## config.mk

```make
export PLATFORM = asap7
export DESIGN_NAME = io_bus_ctrl
export DESIGN_NICKNAME = d
export VERILOG_FILES = /design/src/rtl/io_bus_ctrl_pkg.sv /design/src/rtl/io_bus_ctrl_addr_decode.sv /design/src/rtl/io_bus_ctrl.sv
export SDC_FILE = /design/constraint.sdc
export NUM_CORES = 1
export LEC_CHECK = 0
export BUFFER_PORTS_ARGS = -buffer_cell BUFx2_ASAP7_75t_R
export CELL_PAD_IN_SITES_DETAIL_PLACEMENT = 0
export CELL_PAD_IN_SITES_GLOBAL_PLACEMENT = 1
export CORE_MARGIN = 2
export CORE_UTILIZATION = 38
export CORNER = BC
export DETAILED_ROUTE_END_ITERATION = 10
export PLACE_DENSITY_LB_ADDON = 0.1
export SYNTH_ARGS = -nofsm -noshare
export SYNTH_HDL_FRONTEND = slang
export SYNTH_HIERARCHICAL = 1
export SYNTH_MINIMUM_KEEP_SIZE = 0
export SYNTH_SLANG_ARGS = --single-unit
```

## constraint.sdc

```tcl
# times in ps, capacitances in fF
create_clock -name clk -period 469 [get_ports clk]
set_input_delay 0 -clock clk [delete_from_list [all_inputs] [get_ports clk]]
set_output_delay 0 -clock clk [all_outputs]
set_load 2 [all_outputs]
```

## src/rtl/io_bus_ctrl_pkg.sv

```systemverilog
// Shared types and codes for the IO bus master and its device-side models.
package io_bus_ctrl_pkg;

    // Bus master phases
    typedef enum logic [1:0] {
        S_IDLE   = 2'd0,
        S_SETUP  = 2'd1,
        S_ACCESS = 2'd2,
        S_DONE   = 2'd3
    } state_e;

    // Completion status reported alongside done
    localparam logic [1:0] ERR_OK  = 2'b00;
    localparam logic [1:0] ERR_TO  = 2'b01;
    localparam logic [1:0] ERR_DEC = 2'b10;

    // Captured request kind; a write clears both read targets
    typedef struct packed {
        logic wr;
        logic rd_a;
        logic rd_b;
    } req_type_t;

    // Write wins over reads; both read enables together form one read to both ports
    function automatic req_type_t classify_req(input logic wt, input logic ra, input logic rb);
        req_type_t r;
        r.wr   = wt;
        r.rd_a = ~wt & ra;
        r.rd_b = ~wt & rb;
        return r;
    endfunction

endpackage

```

## src/rtl/io_bus_ctrl_addr_decode.sv

```systemverilog
// Address decoder: device index -> one-hot chip select, register offset, valid flag.
module io_addr_decode #(
    parameter int unsigned IONUM    = 16,
    parameter int unsigned ADDR_W   = 32,
    parameter int unsigned REG_BITS = 4
) (
    input  logic [ADDR_W-1:0]   addr,
    output logic [IONUM-1:0]    cs_c,
    output logic [REG_BITS-1:0] reg_addr_c,
    output logic                valid_c
);

    localparam int unsigned IDX_W = ADDR_W - REG_BITS;

    logic [IDX_W-1:0] dev_idx;

    assign dev_idx    = addr[ADDR_W-1:REG_BITS];
    assign reg_addr_c = addr[REG_BITS-1:0];

    // One-hot select; an index beyond the device count selects nothing
    always_comb begin
        cs_c    = '0;
        valid_c = 1'b0;
        for (int unsigned k = 0; k < IONUM; k++) begin
            if (dev_idx == IDX_W'(k)) begin
                cs_c[k] = 1'b1;
                valid_c = 1'b1;
            end
        end
    end

endmodule

```

## src/rtl/io_bus_ctrl.sv

```systemverilog
// Registered, handshaked bus master between the CPU datapath and memory-mapped IO devices.
module io_bus_ctrl
    import io_bus_ctrl_pkg::*;
#(
    parameter int unsigned IONUM    = 16,
    parameter int unsigned DATA_W   = 32,
    parameter int unsigned ADDR_W   = 32,
    parameter int unsigned REG_BITS = 4,
    parameter int unsigned TIMEOUT  = 255
) (
    input  logic                    clk,
    input  logic                    rst_n,
    input  logic                    wt_en,
    input  logic                    rd_A_en,
    input  logic                    rd_B_en,
    input  logic [ADDR_W-1:0]       addr_in,
    input  logic [DATA_W-1:0]       data_in,
    output logic                    req_ready,
    output logic                    done,
    output logic [1:0]              err,
    output logic [DATA_W-1:0]       data_A_out,
    output logic [DATA_W-1:0]       data_B_out,
    output logic [IONUM-1:0]        cs_io,
    output logic                    wt_io,
    output logic                    rd_io,
    output logic [REG_BITS-1:0]     register_addr_out,
    output logic [DATA_W-1:0]       io_wdata,
    input  logic [IONUM*DATA_W-1:0] io_rdata,
    input  logic [IONUM-1:0]        io_ack
);

    localparam int unsigned     CNT_W   = $clog2(TIMEOUT + 1);
    localparam logic [CNT_W-1:0] CNT_MAX = CNT_W'(TIMEOUT);

    state_e              state_q, state_d;
    logic [ADDR_W-1:0]   addr_q, addr_d;
    logic [DATA_W-1:0]   wdata_q, wdata_d;
    req_type_t           req_q, req_d;
    logic [CNT_W-1:0]    cnt_q, cnt_d;

    logic                req_ready_q, req_ready_d;
    logic                done_q, done_d;
    logic [1:0]          err_q, err_d;
    logic [DATA_W-1:0]   data_a_q, data_a_d;
    logic [DATA_W-1:0]   data_b_q, data_b_d;
    logic [IONUM-1:0]    cs_io_q, cs_io_d;
    logic                wt_io_q, wt_io_d;
    logic                rd_io_q, rd_io_d;
    logic [REG_BITS-1:0] reg_addr_q, reg_addr_d;
    logic [DATA_W-1:0]   io_wdata_q, io_wdata_d;

    logic                accept_c;
    logic [IONUM-1:0]    dec_cs_c;
    logic [REG_BITS-1:0] dec_reg_c;
    logic                dec_valid_c;
    logic                ack_hit_c;
    logic [CNT_W-1:0]    cnt_inc_c;
    logic                timeout_c;
    logic [DATA_W-1:0]   rdata_sel_c;

    assign accept_c  = (state_q == S_IDLE) & (wt_en | rd_A_en | rd_B_en);
    // Decode the address about to be held so a bad index is seen on the accept cycle
    assign addr_d    = accept_c ? addr_in : addr_q;
    assign ack_hit_c = |(io_ack & cs_io_q);
    assign cnt_inc_c = cnt_q + CNT_W'(1);
    assign timeout_c = (cnt_inc_c == CNT_MAX);

    io_addr_decode #(
        .IONUM    (IONUM),
        .ADDR_W   (ADDR_W),
        .REG_BITS (REG_BITS)
    ) u_decode (
        .addr       (addr_d),
        .cs_c       (dec_cs_c),
        .reg_addr_c (dec_reg_c),
        .valid_c    (dec_valid_c)
    );

    // Read bus of the currently selected device
    always_comb begin
        rdata_sel_c = '0;
        for (int unsigned k = 0; k < IONUM; k++) begin
            if (cs_io_q[k]) begin
                rdata_sel_c = io_rdata[k*DATA_W +: DATA_W];
            end
        end
    end

    // State register
    always_ff @(posedge clk or negedge rst_n) begin
        if (!rst_n) begin
            state_q <= S_IDLE;
        end else begin
            state_q <= state_d;
        end
    end

    // Next state, request latches and access counter
    always_comb begin
        state_d = state_q;
        wdata_d = wdata_q;
        req_d   = req_q;
        cnt_d   = cnt_q;
        case (state_q)
            S_IDLE: begin
                if (accept_c) begin
                    req_d   = classify_req(wt_en, rd_A_en, rd_B_en);
                    wdata_d = data_in;
                    state_d = dec_valid_c ? S_SETUP : S_DONE;
                end
            end
            S_SETUP: begin
                cnt_d   = '0;
                state_d = S_ACCESS;
            end
            S_ACCESS: begin
                cnt_d = cnt_inc_c;
                if (ack_hit_c || timeout_c) begin
                    state_d = S_DONE;
                end
            end
            S_DONE: begin
                state_d = S_IDLE;
            end
            default: begin
                state_d = S_IDLE;
            end
        endcase
    end

    // Output values for the coming cycle, derived from the next state
    always_comb begin
        req_ready_d = (state_d == S_IDLE);
        done_d      = 1'b0;
        err_d       = ERR_OK;
        data_a_d    = data_a_q;
        data_b_d    = data_b_q;
        cs_io_d     = '0;
        wt_io_d     = 1'b0;
        rd_io_d     = 1'b0;
        reg_addr_d  = '0;
        io_wdata_d  = '0;

        if (state_d == S_SETUP || state_d == S_ACCESS) begin
            cs_io_d    = dec_cs_c;
            reg_addr_d = dec_reg_c;
            io_wdata_d = wdata_d;
        end

        if (state_d == S_ACCESS) begin
            wt_io_d = req_d.wr;
            rd_io_d = ~req_d.wr;
        end

        if (state_d == S_DONE) begin
            done_d = 1'b1;
            if (state_q == S_IDLE) begin
                err_d = ERR_DEC;
            end else if (!ack_hit_c) begin
                err_d = ERR_TO;
            end
        end

        // Ack beats timeout; a timed-out read returns all ones
        if (state_q == S_ACCESS && state_d == S_DONE) begin
            if (req_q.rd_a) begin
                data_a_d = ack_hit_c ? rdata_sel_c : '1;
            end
            if (req_q.rd_b) begin
                data_b_d = ack_hit_c ? rdata_sel_c : '1;
            end
        end
    end

    // Request latches and counter registers
    always_ff @(posedge clk or negedge rst_n) begin
        if (!rst_n) begin
            addr_q  <= '0;
            wdata_q <= '0;
            req_q   <= '0;
            cnt_q   <= '0;
        end else begin
            addr_q  <= addr_d;
            wdata_q <= wdata_d;
            req_q   <= req_d;
            cnt_q   <= cnt_d;
        end
    end

    // Output registers; reset drops select and strobes immediately
    always_ff @(posedge clk or negedge rst_n) begin
        if (!rst_n) begin
            req_ready_q <= 1'b1;
            done_q      <= 1'b0;
            err_q       <= ERR_OK;
            data_a_q    <= '0;
            data_b_q    <= '0;
            cs_io_q     <= '0;
            wt_io_q     <= 1'b0;
            rd_io_q     <= 1'b0;
            reg_addr_q  <= '0;
            io_wdata_q  <= '0;
        end else begin
            req_ready_q <= req_ready_d;
            done_q      <= done_d;
            err_q       <= err_d;
            data_a_q    <= data_a_d;
            data_b_q    <= data_b_d;
            cs_io_q     <= cs_io_d;
            wt_io_q     <= wt_io_d;
            rd_io_q     <= rd_io_d;
            reg_addr_q  <= reg_addr_d;
            io_wdata_q  <= io_wdata_d;
        end
    end

    assign req_ready         = req_ready_q;
    assign done              = done_q;
    assign err               = err_q;
    assign data_A_out        = data_a_q;
    assign data_B_out        = data_b_q;
    assign cs_io             = cs_io_q;
    assign wt_io             = wt_io_q;
    assign rd_io             = rd_io_q;
    assign register_addr_out = reg_addr_q;
    assign io_wdata          = io_wdata_q;

endmodule

```

; Word level (Yosys, flattened, before mapping)
; Index checks and enable logic that the tools add are counted.
; Widths: inputs -> output; s select.
[word_totals]
output_inout_bits = 122
register_bits = 199
input_bits = 597
[classes]
n_eq_ne = 22
n_reduce_logical = 11
add_sub_neg = 1
n_mux = 67
bitwise_logic = 8
[op_table]
columns = cell, n
row1 = $mux 32, 21
row2 = $eq 28x4->1 const B, 8
row3 = $eq 28x3->1 const B, 4
row4 = $eq 28x2->1 const B, 2
row5 = $mux 1, 35
row6 = $eq 28x1->1 const B, 1
row7 = $logic_not 28->1, 1
row8 = $and 16x16->16, 1
row9 = $mux 16, 1
row10 = $pmux 8 s2, 1
row11 = $reduce_or 16->1, 1
row12 = $mux 2, 5
row13 = $add 8x1->8 const B, 1
row14 = $eq 2x2->1 const B, 4
row15 = $eq 8x8->1 const B, 1
row16 = $pmux 2 s4, 1
row17 = $mux 3, 2
row18 = $reduce_and 2->1, 3
row19 = $eq 2x1->1 const B, 2
row20 = $logic_not 2->1, 2
row21 = $mux 4, 1
row22 = $and 1x1->1, 3
row23 = $logic_or 1x1->1, 2
row24 = $not 1->1, 2
row25 = other kinds (3), 4

; Depth between registers and ports, before layout
; Gate-level depths: netlist of the first run.
[depth]
ltp_word = 27
ltp_mapped = 16

; Modules after synthesis
; Netlist of the first run, hierarchy kept.
[modules_own_cells]
columns = mod, area_per_inst_um2, cells_per_inst, instances
row1 = io_bus_ctrl, 210.083, 1609, 1
row2 = io_addr_decode, 4.024, 40, 1

; Worst setup path before layout of the first run
; Ideal clock, no wire load.
[synth_timing]
path_type = reg-to-reg
startpoint = register state_q[1]
endpoint = register cs_io_q[0], in the netlist cs_io[0]
n_path_buf = 6
arrival_ps = 394.9
path_slack_ps = 59.5
period_less_slack_ps = 409.5
stages_incl_launch_ff = 17
setup_time_ps = 14.6
required_ps = 454.4
path_cell_list = DFFASRHQNx1 BUFx2 AND2x2 OAI21x1 BUFx2 BUFx2 BUFx2 OA21x2 OR4x1 OR5x1 NOR2x2 BUFx6f AND2x2 AND3x1 OR2x2 BUFx2 AND2x2
[synth_between]
elab_chain_len = 26
elab_cells_between_ends = 46
classes_between = eq/ne (20) / mux (22) / bitwise (1) / reduce/logical (3)
[synth_lines]
columns = item, line_no
row1 = from (decl), io_bus_ctrl.sv:35  ; state_e state_q, state_d;
row2 = from (signal assigned), io_bus_ctrl.sv:94  ; state_q <= state_d;
row3 = $logic_not 2->1 (*), io_bus_ctrl.sv:61  ; assign accept_c = (state_q == S_IDLE) & (wt_en | rd_A_en | rd_B_en);
row4 = $and 1x1->1 (*), io_bus_ctrl.sv:61
row5 = $mux 32 (*), io_bus_ctrl.sv:63  ; assign addr_d = accept_c ? addr_in : addr_q;
row6 = named net addr_d[30], io_bus_ctrl.sv:36  ; logic [ADDR_W-1:0] addr_q, addr_d;
row7 = $logic_not 28->1, io_bus_ctrl_addr_decode.sv:25  ; if (dev_idx == IDX_W'(k)) begin
row8 = $mux 1 (15 in series), io_bus_ctrl_addr_decode.sv:25
row9 = $mux 1 (*), io_bus_ctrl_addr_decode.sv:25
row10 = named net dec_valid_c, io_bus_ctrl.sv:55  ; logic dec_valid_c;
row11 = $mux 2 (*), io_bus_ctrl.sv:109  ; state_d = dec_valid_c ? S_SETUP : S_DONE;
row12 = $mux 2 (*), io_bus_ctrl.sv:106  ; if (accept_c) begin
row13 = $pmux 2 s4 (*), io_bus_ctrl.sv:104  ; case (state_q)
row14 = $eq 2x1->1 / $eq 2x2->1 (equally long branches), io_bus_ctrl.sv:144  ; if (state_d == S_SETUP || state_d == S_ACCESS) begin
row15 = $logic_or 1x1->1 (*), io_bus_ctrl.sv:144
row16 = $mux 16 (*), io_bus_ctrl.sv:144
row17 = named net cs_io_d[0], io_bus_ctrl.sv:46  ; logic [IONUM-1:0] cs_io_q, cs_io_d;
row18 = to (signal assigned), io_bus_ctrl.sv:209  ; cs_io_q <= cs_io_d;
row19 = to (decl), io_bus_ctrl.sv:46
; Mark *: on every way through the listed nets, which the timed path passes. The rest lies on a longest branch.
; A chain may end at the register's enable or synchronous reset.

; Final worst setup path of the first run
[layout_timing]
startpoint = register state_q[1]
endpoint = register io_wdata_q[9], in the netlist io_wdata[9]
[layout_between]
elab_chain_len = 26
elab_cells_between_ends = 48
classes_between = eq/ne (20) / mux (24) / bitwise (1) / reduce/logical (3)
[layout_lines]
columns = item, line_no
row1 = $logic_not 2->1 (*), io_bus_ctrl.sv:61
row2 = $and 1x1->1 (*), io_bus_ctrl.sv:61
row3 = $mux 32 (*), io_bus_ctrl.sv:63
row4 = named net addr_d[31], io_bus_ctrl.sv:36
row5 = $logic_not 28->1, io_bus_ctrl_addr_decode.sv:25
row6 = $mux 1 (15 in series), io_bus_ctrl_addr_decode.sv:25
row7 = $mux 1 (*), io_bus_ctrl_addr_decode.sv:25
row8 = named net dec_valid_c, io_bus_ctrl.sv:55
row9 = $mux 2 (*), io_bus_ctrl.sv:109
row10 = $mux 2 (*), io_bus_ctrl.sv:106
row11 = $pmux 2 s4 (*), io_bus_ctrl.sv:104
row12 = $eq 2x1->1 / $eq 2x2->1 (equally long branches), io_bus_ctrl.sv:144
row13 = $logic_or 1x1->1 (*), io_bus_ctrl.sv:144
row14 = $mux 32 (*), io_bus_ctrl.sv:144
row15 = named net io_wdata_d[9], io_bus_ctrl.sv:50  ; logic [DATA_W-1:0] io_wdata_q, io_wdata_d;
row16 = to (signal assigned), io_bus_ctrl.sv:213  ; io_wdata_q <= io_wdata_d;
row17 = to (decl), io_bus_ctrl.sv:50
; Marks and branches as above.

==> results of run 1 <==
[cell type report]
type | count | share of cell area (%)
multi-input combinational | 1123 | 36.9
tie | 199 | 2.69
tap | 174 | 1.57
inverter | 173 | 2.35
timing repair buffer | 1323 | 30.1
clock buffer | 17 | 1.64
clock inverter | 15 | 1.51
sequential | 199 | 23.3
[state kept, by name, indices dropped and copies added (netlist names)]
name / count
done: 1
data_B_out: 32
cnt_q: 8
cs_io: 16
wdata_q: 32
data_A_out: 32
register_addr_out: 4
req_ready: 1
state_q: 2
req_q: 3
rd_io: 1
addr_q: 32
err: 2
io_wdata: 32
wt_io: 1
[worst max-delay path: stages, from the launching register on]
cell and delay (ps):
DFFASRHQNx1_ASAP7_75t_R 43, AND2x2_ASAP7_75t_R 23, OAI21x1_ASAP7_75t_R 18, BUFx3_ASAP7_75t_R 39, OA21x2_ASAP7_75t_R 30, OR4x1_ASAP7_75t_R 28, OR5x1_ASAP7_75t_R 39, NOR2x2_ASAP7_75t_R 24
AND2x2_ASAP7_75t_R 23, AND3x1_ASAP7_75t_R 18, OR2x2_ASAP7_75t_R 61, AND2x2_ASAP7_75t_R 30
[cells in the final DEF, fill, tap and decap left out, types with 3 or more instances in the layout]
master                   instances
AND2x2_ASAP7_75t_R              94
OR4x1_ASAP7_75t_R               13
AND5x1_ASAP7_75t_R               7
BUFx3_ASAP7_75t_R               38
OR3x1_ASAP7_75t_R               40
OA22x2_ASAP7_75t_R              31
AND3x1_ASAP7_75t_R              72
AO22x1_ASAP7_75t_R              47
TIEHIx1_ASAP7_75t_R            199
AO32x1_ASAP7_75t_R               7
BUFx2_ASAP7_75t_R             1279
AND4x2_ASAP7_75t_R               9
OA211x2_ASAP7_75t_R             65
BUFx16f_ASAP7_75t_R             16
INVx1_ASAP7_75t_R              172
BUFx6f_ASAP7_75t_R               4
AO21x1_ASAP7_75t_R             136
NAND2x1_ASAP7_75t_R             67
NOR2x1_ASAP7_75t_R              71
OAI21x1_ASAP7_75t_R             39
NOR3x1_ASAP7_75t_R               3
OA21x2_ASAP7_75t_R             257
CKINVDCx11_ASAP7_75t_R           4
AO221x1_ASAP7_75t_R             97
DFFASRHQNx1_ASAP7_75t_R        199
OR2x2_ASAP7_75t_R                3
AO22x2_ASAP7_75t_R              56
[kinds of logic (layout without fill, tap and decap cells)]
kind of cell	count (synthesis)	count (layout)	share of synthesized area [%]
buffers and inverters	326	1528	9.02
other	1	199	0.0204
XOR/XNOR	2	2	0.150
AO/OA/AOI/OAI	738	738	39.5
flip-flops	199	199	35.2
AND/OR/NAND/NOR	383	383	16.1
[metal layers]
metal  up-vias  track usage [%]  share of wire, %
M7           -                0                 0
M6           4            0.136             0.098
M3        2276             26.3                40
M5           6             10.0                11
M1        8540                -                 -
M2       12634             32.0                33
M4         532             8.38                16
[path summary, 6_finish.rpt]
kind | endpoint | start | cells after the start
worst max register to register | io_wdata[9] | state_q[1] | 11
min in group asynchronous | req_ready | rst_n | 7
worst max-delay path | io_wdata[9] | state_q[1] | 11
worst min register to register | cnt_q[7] | cnt_q[7] | 2
max in group asynchronous | data_B_out[4] | rst_n | 8
worst min-delay path | addr_q[30] | addr_in[30] | 6
[report_power, final]
group	switching [mW]	internal, mW	total (mW)
combinational	0.0886	0.142	0.230
sequential	0	0.451	0.451
clock	0.361	0.377	0.738
[stage by stage]
step	hold WS (ps)	instance area (µm²)	worst slack (ps)
floorplan	-25.8	223	59.5
global placement	17.3	272	63.1
detailed placement	17.4	272	60.0
CTS	-14.3	322	56.4
global route	0.705	324	38.5
finish	2.53	324	46.3
==> results.md, run 1 <==
- By count the netlist is led by 257 x OA21x2_ASAP7_75t_R, 199 x DFFASRHQNx1_ASAP7_75t_R, 172 x INVx1_ASAP7_75t_R, 142 x BUFx2_ASAP7_75t_R, 136 x AO21x1_ASAP7_75t_R.
- The total congestion overflow is 0.
- The maximum vdd drop is 2.58 mV.
- Setup repair after global routing left no endpoint under its margin.
- At the worst endpoint, the required time is 516 ps.
- The full die area is 769 µm².
- The maximum number of buffers from clock root to sink is 2.
- The synthesized netlist contains 32 unique library cells.
- The remaining antenna violation count is 0.
- The leading area contributor after synthesis is DFFASRHQNx1_ASAP7_75t_R.
- Detailed routing placed a total of 4090 µm of wire on M3.
- The max-capacitance violation count is 0.
- The number of filler cells placed in the layout is 3192.
- After floorplanning, the core was divided into 87 placement rows.
- The average wire per standard cell is 3.17 µm.
- The mapped netlist covers 214 µm².
- For this run, the leading register cell type out of synthesis is DFFASRHQNx1_ASAP7_75t_R.
- The worst-case headroom to the max-slew limit is 41.6%.
- The worst setup path is launched from a register.
- In the routed design, unresolved DRC markers number 0.
- For this run, asynchronously set or reset flops after synthesis account for 100%.
- The count of cells in the finished layout, fillers not included, comes to 3223.
- Detailed routing placed a total of 1640 µm of wire on M4.
- The total global routing track utilization is 15.4%.
- For this design, the sink count on the clock tree is 199.
- For the pin with the worst max-slew slack, the measured transition is 187 ps.
- Setup violations remaining at the end of the flow were counted as 0.
- The TritonCTS clock tree is done.
- The clock tree root driver cell is BUFx8_ASAP7_75t_R.
- The post-route core utilization is 58.3%.
- Entering global routing, the biggest net connects 84 pins.
- The min-delay analysis places its worst path in the category in2reg.
- The power per cell area is 4390 nW/µm².
- The number of hold buffers added after cts is 534.
- The sequential cell area is 75.4 µm².
- The data arrival time of the critical path is 470 ps.
- The via count of the first global-routing pass is 21.7k.
- The overall power of the completed layout is 1.42 mW.
- After detailed routing, the number of vias per cell comes to 7.44.
- Yosys printed 33 warnings.
- The max-slew violation count came to 0.
- Summing the sequential cell areas from Yosys gives 35.2% of the chip area.
- The die is 27.7 µm wide.
- The initial detailed-routing violation count is 519.
- Summed over all nets, the half-perimeter wirelength after detailed placement is 8120 µm.
- The number of buffers added for setup after CTS is 0.
- The routed design could run at a clock period as short as 423 ps.
- The most used standard cell by instance count after synthesis is OA21x2_ASAP7_75t_R.
- The total number of vias is 24.0k.
- The number of port buffers is 718.
- The fmax is 2.37 GHz.
- The first-pass detailed-route iteration total is 5.
- The M2 wire length is 3330 µm.
- In this run the static leakage power is 219 nW.
- The worst register-to-register path has a setup slack of 46 ps.
- The final-report hold violation count is 0.
- At the later pin of the worst-skew pair, clock insertion delay measures 64 ps.
- The largest driver fanout on the critical path is 52.
- Including well taps, the total number of placed cells is 2628.
- After clock tree synthesis, the clock-pin slew on the worst setup and hold paths is 15 ps.
- From bottom edge to top edge, the die measures 27.7 µm.
- In the final layout, the multi-input gates occupy 119 µm².
- The total area inside the core boundary comes to 556 µm².
- Summed over all layers, the routed wires come to 10200 µm.
- The wire length of the first global-routing pass is 14200 µm.
- The share of post-route cells with drive strength above 1 is 61.5%.
- TritonCTS created 17 clock buffers.
- 0 antenna diodes ended up in the layout.
- By area the synthesized netlist is led by DFFASRHQNx1_ASAP7_75t_R 35%, OA21x2_ASAP7_75t_R 12%, AO221x1_ASAP7_75t_R 6.6%, AO21x1_ASAP7_75t_R 5.6%, BUFx2_ASAP7_75t_R 4.8%.
- The path type of the worst setup path is reg2reg.
- The initial core utilization is 38.5%.
- The synthesized instance count is 1649.
- The worst clock skew on the final layout is 6.42 ps.
- Setup total negative slack on the finished layout was measured at 0 ps.
- From synthesis to final layout, the design area changed by 51.2%.
- The mean post-synth cell area is 0.130 µm².
- Of the available clock period, the critical path in the final layout requires 90.1%.
- Counting flops and latches in the post-synthesis netlist gives 199.
- The congestion estimate from routability-driven global placement came to 0.627.
- At the end of the flow, the number of nets in the layout was 3633.
- 719 I/O pins were placed.
- The flow ran to the end, and the final reports show no timing, DRC or antenna violations.
- The H-tree was split into 4 levels.
- The share of the synthesized area in the top cell type is 35.2%.
- The worst setup path is captured at a register.
Power figures use the tool's default switching activity.
==> run 2, diff against run 1 <==
Settings changed: CAP_MARGIN set to 20, PLACE_DENSITY_LB_ADDON 0.1 to 0.15.
==> results.md, run 2 (same netlist as run 1, synthesis figures left out) <==
- The final-report hold violation count is 0.
- The worst clock skew on the final layout is 9.21 ps.
- Overall power consumption after layout is estimated at 1.39 mW.
- The worst path needs 419 ps of the cycle, external delays included.
- STA puts the critical path data required time at 516 ps.
- The proportion of power drawn by combinational gates is 16.6%.
- The destination of the worst hold path is addr_q[11].
- The area of the core is 556 µm².
- The initial detailed-routing violation count is 668.
- The post-detailed-placement cell area is 273 µm².
- Detailed routing inserted a total of 24.0k vias.
- In this run the tool buffered the top-level ports with 718 buffer cells.
- For this design the total switching power over the nets is 0.419 mW.
- The flow ran to the end, and the final reports show no timing, DRC or antenna violations.
- After detailed routing, the number of remaining DRC violations is 0.
- The worst-case reg-to-reg path depth is 13.
- Summing all non-filler instances in the final layout gives an area of 324 µm².
- Setup repair after global routing left no endpoint under its margin.
- Relative to the synthesized area, the layout overhead comes to 51.5%.
- 719 I/O pins were placed.
- In this run the core area contains 87 standard-cell rows.
- The depth of the CTS H-tree is 4.
- Buffers added to address setup during post-CTS repair amount to 0.
- The worst setup timing slack at the placement stage is 62.4 ps.
- The class of the tightest hold or removal check is in2reg.
- The path type of the worst setup path is reg2reg.
- The initial core utilization is 38.5%.
- Of all nets on the critical path, the largest fanout is 34.
- For this design the static power due to leakage is 220 nW.
- The first-pass detailed-route iteration total is 4.
- The clock network burns 50.9% of the power.
- Summed over all layers, the routed wires come to 10300 µm.
- The total global routing track utilization is 15.5%.
- Across the run, the number of max-cap violations was 0.
- Leaving out fill and tap cells, the most frequent cell in the layout is BUFx2_ASAP7_75t_R.
- The die width is 27.7 µm.
- The via count of the first global-routing pass came to 21.9k.
- In the layout the commonest cells are 1292 x BUFx2_ASAP7_75t_R, 257 x OA21x2_ASAP7_75t_R, 199 x DFFASRHQNx1_ASAP7_75t_R, 199 x TIEHIx1_ASAP7_75t_R, 172 x INVx1_ASAP7_75t_R.
- Buffers inserted during clock tree synthesis total 17.
- The detailed placement HPWL is 8140 µm.
- The source of the worst hold timing path is addr_in[11].
- Cells with a size suffix above 1 make up 61.6% of the layout.
- The final period utilization is 89.4%.
- The kind of capture point of the worst setup path is a register.
- The number of nets in the final layout is 3644.
- Clock tree synthesis selected as its root buffer the cell BUFx8_ASAP7_75t_R.
- The capture point of the worst reg-to-reg path is io_wdata[10].
- The sink count of the clock tree is 199.
- The remaining antenna violation count is 0.
- Internal power comes to 0.973 mW.
- At the worst endpoint, the arrival time is 467 ps.
- The clock latency reported for the late side of the worst-skew pair is 66 ps.
- The count of cells along the worst hold path is 6.
- The number of diodes added for antenna fixing is 0.
- Routability-driven placement finished with a final weighted congestion of 0.664.
- Setup violations remaining at the end of the flow were counted as 0.
- The worst setup path is launched from a register.
- In this run switching power makes up 30.1% of total power.
- After detailed routing, the number of vias per cell comes to 7.43.
- The total congestion overflow is 0.
- Dividing the detail-routed wire length by the instance count gives 3.18 µm.
- The slew at the pin closest to its max-slew limit is 259 ps.
- The die covers 769 µm².
- Across the VDD grid, the largest voltage drop is 2.55 mV.
- Headroom to the max-slew limit came out at 19.2%.
- Entering global routing, the biggest net connects 84 pins.
- The sum of negative setup slack is 0 ps.
- The power per cell area is 4290 nW/µm².
- The max-slew violation count is 0.
- The maximum number of buffers from clock root to sink is 2.
- The TritonCTS clock tree is done.
- For flop-to-flop paths, the worst setup slack is 50 ps.
- The worst path meets setup with 49.6 ps of slack.
- The startpoint identified for the worst register-to-register timing path is state_q[1].
- The die extent in y is 27.7 µm.
- The fmax is 2.38 GHz.
- After clock tree synthesis, the clock-pin slew on the worst setup and hold paths is 13 ps.
- The first global-routing pass estimated 14300 µm of wire.
- Per report_power, the sequential group accounts for 32.5% of the total.
[run 2: worst max-delay path, stage by stage, from the launching register on]
cell and delay [ps]:
DFFASRHQNx1_ASAP7_75t_R 64, AND2x2_ASAP7_75t_R 33, OAI21x1_ASAP7_75t_R 14, BUFx3_ASAP7_75t_R 31
NAND2x1_ASAP7_75t_R 9, OA21x2_ASAP7_75t_R 15, OR4x1_ASAP7_75t_R 26, OR5x1_ASAP7_75t_R 40
NOR2x2_ASAP7_75t_R 25, AND2x2_ASAP7_75t_R 24, AND3x1_ASAP7_75t_R 19, OR2x2_ASAP7_75t_R 30
BUFx6f_ASAP7_75t_R 26, AND2x2_ASAP7_75t_R 23
[run 2: repair_timing]
action | 4_1_cts | 5_1_grt
hold buffers | 533 | 42
endpoints found under the setup margin | 0 | 0
gates resized for setup | 0 | 0
hold endpoints to repair | 259 | 22
[run 2: area by class of cell]
type | count | area [µm²]
clock inverters | 14 | 4.32
repair buffers | 1334 | 98.4
inverters | 173 | 7.60
tie cells | 199 | 8.70
fillers | 3144 | 231
well taps | 174 | 5.07
multi-input cells | 1123 | 119
flip-flops and latches | 199 | 75.4
clock buffers | 18 | 5.54
[run 2: power by group through the flow]
| stage | clock network [mW] | logic [mW] | registers, mW |
|---|---|---|---|
| global placement | 0 | 0.157 | 0.463 |
| global route | 0.734 | 0.240 | 0.452 |
| CTS | 0.711 | 0.221 | 0.452 |
| finish | 0.709 | 0.231 | 0.452 |
| floorplan | 0 | 0.0229 | 0.463 |
| detailed placement | 0 | 0.159 | 0.463 |
[run 2: stage by stage]
stage / hold WS (ps) / util (%) / std cells
after global placement: 17.5 / 49.0 / 2626
final: 3.17 / 58.4 / 3234
after CTS: -14.3 / 57.8 / 3192
after detailed placement: 17.5 / 49.1 / 2627
after floorplan: -25.8 / - / 1847
after global routing: 0.812 / 58.4 / 3234
[run 2: worst max path at each step]
stage | from | end | slack (ps)
floorplan | state_q[1] | cs_io[0] | 59
global placement | state_q[1] | io_wdata[19] | 66
detailed placement | state_q[1] | io_wdata[20] | 62
CTS | state_q[1] | io_wdata[7] | 58
global route | state_q[1] | io_wdata[24] | 40
finish | state_q[1] | io_wdata[10] | 50
[run 2: metal layers]
| metal | track usage [%] | wire length [µm] |
|---|---|---|
| M2 | 31.2 | 3290 |
| M3 | 26.9 | 4170 |
| M4 | 9.27 | 1650 |
| M5 | 9.67 | 1130 |
| M6 | 0.392 | 31 |
| M7 | 0 | 0 |
==> run 3, diff against run 2 <==
--- a/config.mk
+++ b/config.mk
@@ -13,4 +13,5 @@
 export CORE_UTILIZATION = 38
 export CORNER = BC
+export CTS_CLUSTER_SIZE = 10
 export DETAILED_ROUTE_END_ITERATION = 10
 export PLACE_DENSITY_LB_ADDON = 0.15
==> constraint.sdc (replaced) <==
# times in ps, capacitances in fF
create_clock -name clk -period 469 [get_ports clk]
set_input_delay 46.9 -clock clk [delete_from_list [all_inputs] [get_ports clk]]
set_output_delay 46.9 -clock clk [all_outputs]
set_load 2 [all_outputs]
==> results.md, run 3 (same netlist as run 1, synthesis figures left out) <==
- The largest driver fanout on the critical path is 28.
- The total CTS buffers is 17.
- Setup repair after global routing left no endpoint under its margin.
- The final critical path takes up 86.4% of the cycle.
- The final reports fail on hold timing.
- Measured along the y axis, the die boundary spans 27.7 µm.
- The setup violation total in the final timing report is 0.
- The final routed DRC violation total is 0.
- The maximum number of buffers from clock root to sink is 2.
- The max-slew violation count is 0.
- For this block, the initial DRC count from the detailed router was 581.
- Of the cells placed in the final design, the portion with a size suffix greater than 1 is 53.9%.
- The slew at the pin closest to its max-slew limit is 230 ps.
- Clock-pin slew was measured on the worst setup and hold paths at 16 ps.
- The detailed placement HPWL is 8140 µm.
- The final-report hold violation count is 1.
- The area of the core is 556 µm².
- Clock tree synthesis selected as its root buffer the cell BUFx8_ASAP7_75t_R.
- The kind of capture point of the worst setup path is a register.
- The required arrival time at the worst endpoint is 516 ps.
- The initial core utilization is 38.5%.
- The kind of cell with the highest combined delay on the critical path is simple AND/OR/NAND/NOR gates.
- After layout, the design draws a total of 1.35 mW.
- 719 I/O pins were placed.
- The min-delay analysis places its worst path in the category in2async.
- The placed instances occupy a cell area of 273 µm².
- For this run the aggregate overflow at the end of global routing stands at 0.
- The startpoint identified for the worst register-to-register timing path is state_q[0].
- The pin count of the biggest net entering global routing is 86.
- The worst-case register-to-register setup slack is 64 ps.
- Measured in cells, the most critical reg-to-reg path has a length of 12.
- Before antenna repair, the detailed router went through 4 iterations.
- The number of gates given a new drive strength after cts is 0.
- Summed over all cells, the static leakage comes to 191 nW.
- Summed over all layers, the routed wires come to 9920 µm.
- The via count of the first global-routing pass is 19.4k.
- The average wire per standard cell is 3.64 µm.
- The path type of the worst setup path is reg2reg.
- In the final design database the tool counted 3135 nets.
- From left edge to right edge, the die measures 27.7 µm.
- The sum of buffers and inverters on the critical path is 2.
- The detailed router placed 21.8k vias in this run.
- CTS built an H-tree with a depth of 4.
- On the final layout, the worst hold slack is -0.0186 ps.
- For this run, the total global-route usage over all layers was measured as 14.9%.
- The number of diodes added for antenna fixing is 0.
- Input and output buffers added on the ports amount to 718.
- The summed area of non-filler cells in the final layout is 287 µm².
- The worst-case headroom to the max-slew limit is 28.3%.
- At the end of routability-driven placement, the weighted congestion stood at 0.668.
- The worst register-to-register path ends at io_wdata[24].
- The peak per-stage delay on the critical path is 43 ps.
- The most frequent cell on the critical path is AND2x2_ASAP7_75t_R.
- The top cell types in the final layout, fill and taps aside, are 781 x BUFx2_ASAP7_75t_R, 257 x OA21x2_ASAP7_75t_R, 199 x DFFASRHQNx1_ASAP7_75t_R, 199 x TIEHIx1_ASAP7_75t_R, 172 x INVx1_ASAP7_75t_R.
- The row count is 87.
- The power per cell area is 4700 nW/µm².
- The data arrival time of the critical path is 453 ps.
- The maximum vdd drop is 2.95 mV.
- Leaving out fill and tap cells, the most frequent cell in the layout is BUFx2_ASAP7_75t_R.
- The flow ran to the end, but the final reports show violations.
- The sum of negative setup slack is 0 ps.
- The floorplan step defined a die boundary enclosing 769 µm².
- The final critical-path required period is 405 ps.
- Across the routed clock network, the largest skew measured is 12.6 ps.
- The detail route stage leaves a number of antenna-violating nets equal to 0.
- Static timing analysis puts the maximum clock frequency at 2.47 GHz.
- TritonCTS built the clock tree.
- The wire length of the first global-routing pass is 13500 µm.
- For this design, the sink count on the clock tree is 199.
- The signal on the critical path passes through AND2x2 > OAI21x1 > BUFx3 > OA21x2 > OR4x1 > OR5x1 > NOR2x2 > AND2x2 > AND3x1 > OR2x2 > BUFx6f > AND2x2.
- The clock reaches the later pin of the worst-skew pair after 69 ps.
- Across the run, the number of max-cap violations was 0.
- The detail-routed via count per cell is 8.00.
- On the critical path, the stage with the largest delay is an instance of DFFASRHQNx1_ASAP7_75t_R.
- The worst setup path is launched from a register.
- The layout overhead on the synthesized area is 34.2%.
[run 3: metrics by stage]
| stage | cells | hold slack, ps | util (%) | worst slack [ps] |
|---|---|---|---|---|
| 2_1_floorplan | 1847 | 21.1 | - | 59.5 |
| 3_3_place_gp | 2628 | 45.2 | 49.1 | 65.3 |
| 3_5_place_dp | 2629 | 45.5 | 49.1 | 61.9 |
| 4_1_cts | 2723 | 0.434 | 51.7 | 75.1 |
| 5_1_grt | 2725 | 2.33 | 51.7 | 54.1 |
| 6_report | 2725 | -0.0186 | 51.7 | 63.7 |
[run 3: repair_timing]
| action | CTS | global route |
|---|---|---|
| hold buffers | 62 | 2 |
| setup buffers | 0 | 0 |
| setup endpoints to repair | 0 | 0 |
| endpoints found under the hold margin | 62 | 14 |
[run 3: worst max path at each step]
stage                   end  depth (start not counted)  slack (ps)        from
3_5_place_dp   io_wdata[18]                         14          62       wt_en
3_3_place_gp   io_wdata[19]                         14          65       wt_en
5_1_grt        io_wdata[27]                         12          54  state_q[0]
4_1_cts         io_wdata[1]                         12          75  state_q[0]
6_report       io_wdata[24]                         12          64  state_q[0]
2_1_floorplan      cs_io[0]                         16          59  state_q[1]
[run 3: area by class of cell]
class	instances	area, µm²
timing repair buffer	825	61.3
sequential	199	75.4
clock buffer	17	5.31
tap	174	5.07
multi-input combinational	1123	119
inverter	173	7.60
fill	3203	268
clock inverter	15	4.58
tie	199	8.70
[run 3: metal layers]
metal	share of wire, %	wire length [µm]	global-route usage, %	vias up
M1	-	-	-	7544
M6	0.39	39	0.568	8
M4	16	1620	9.88	515
M7	0	0	0	-
M5	11	1130	10.1	20
M2	33	3230	30.2	11701
M3	39	3900	24.4	2000
[run 3: power by group]
| group | switching (mW) | internal [mW] |
|---|---|---|
| registers | 0 | 0.451 |
| logic | 0.0727 | 0.100 |
| clock network | 0.351 | 0.376 |
| total | 0.424 | 0.927 |
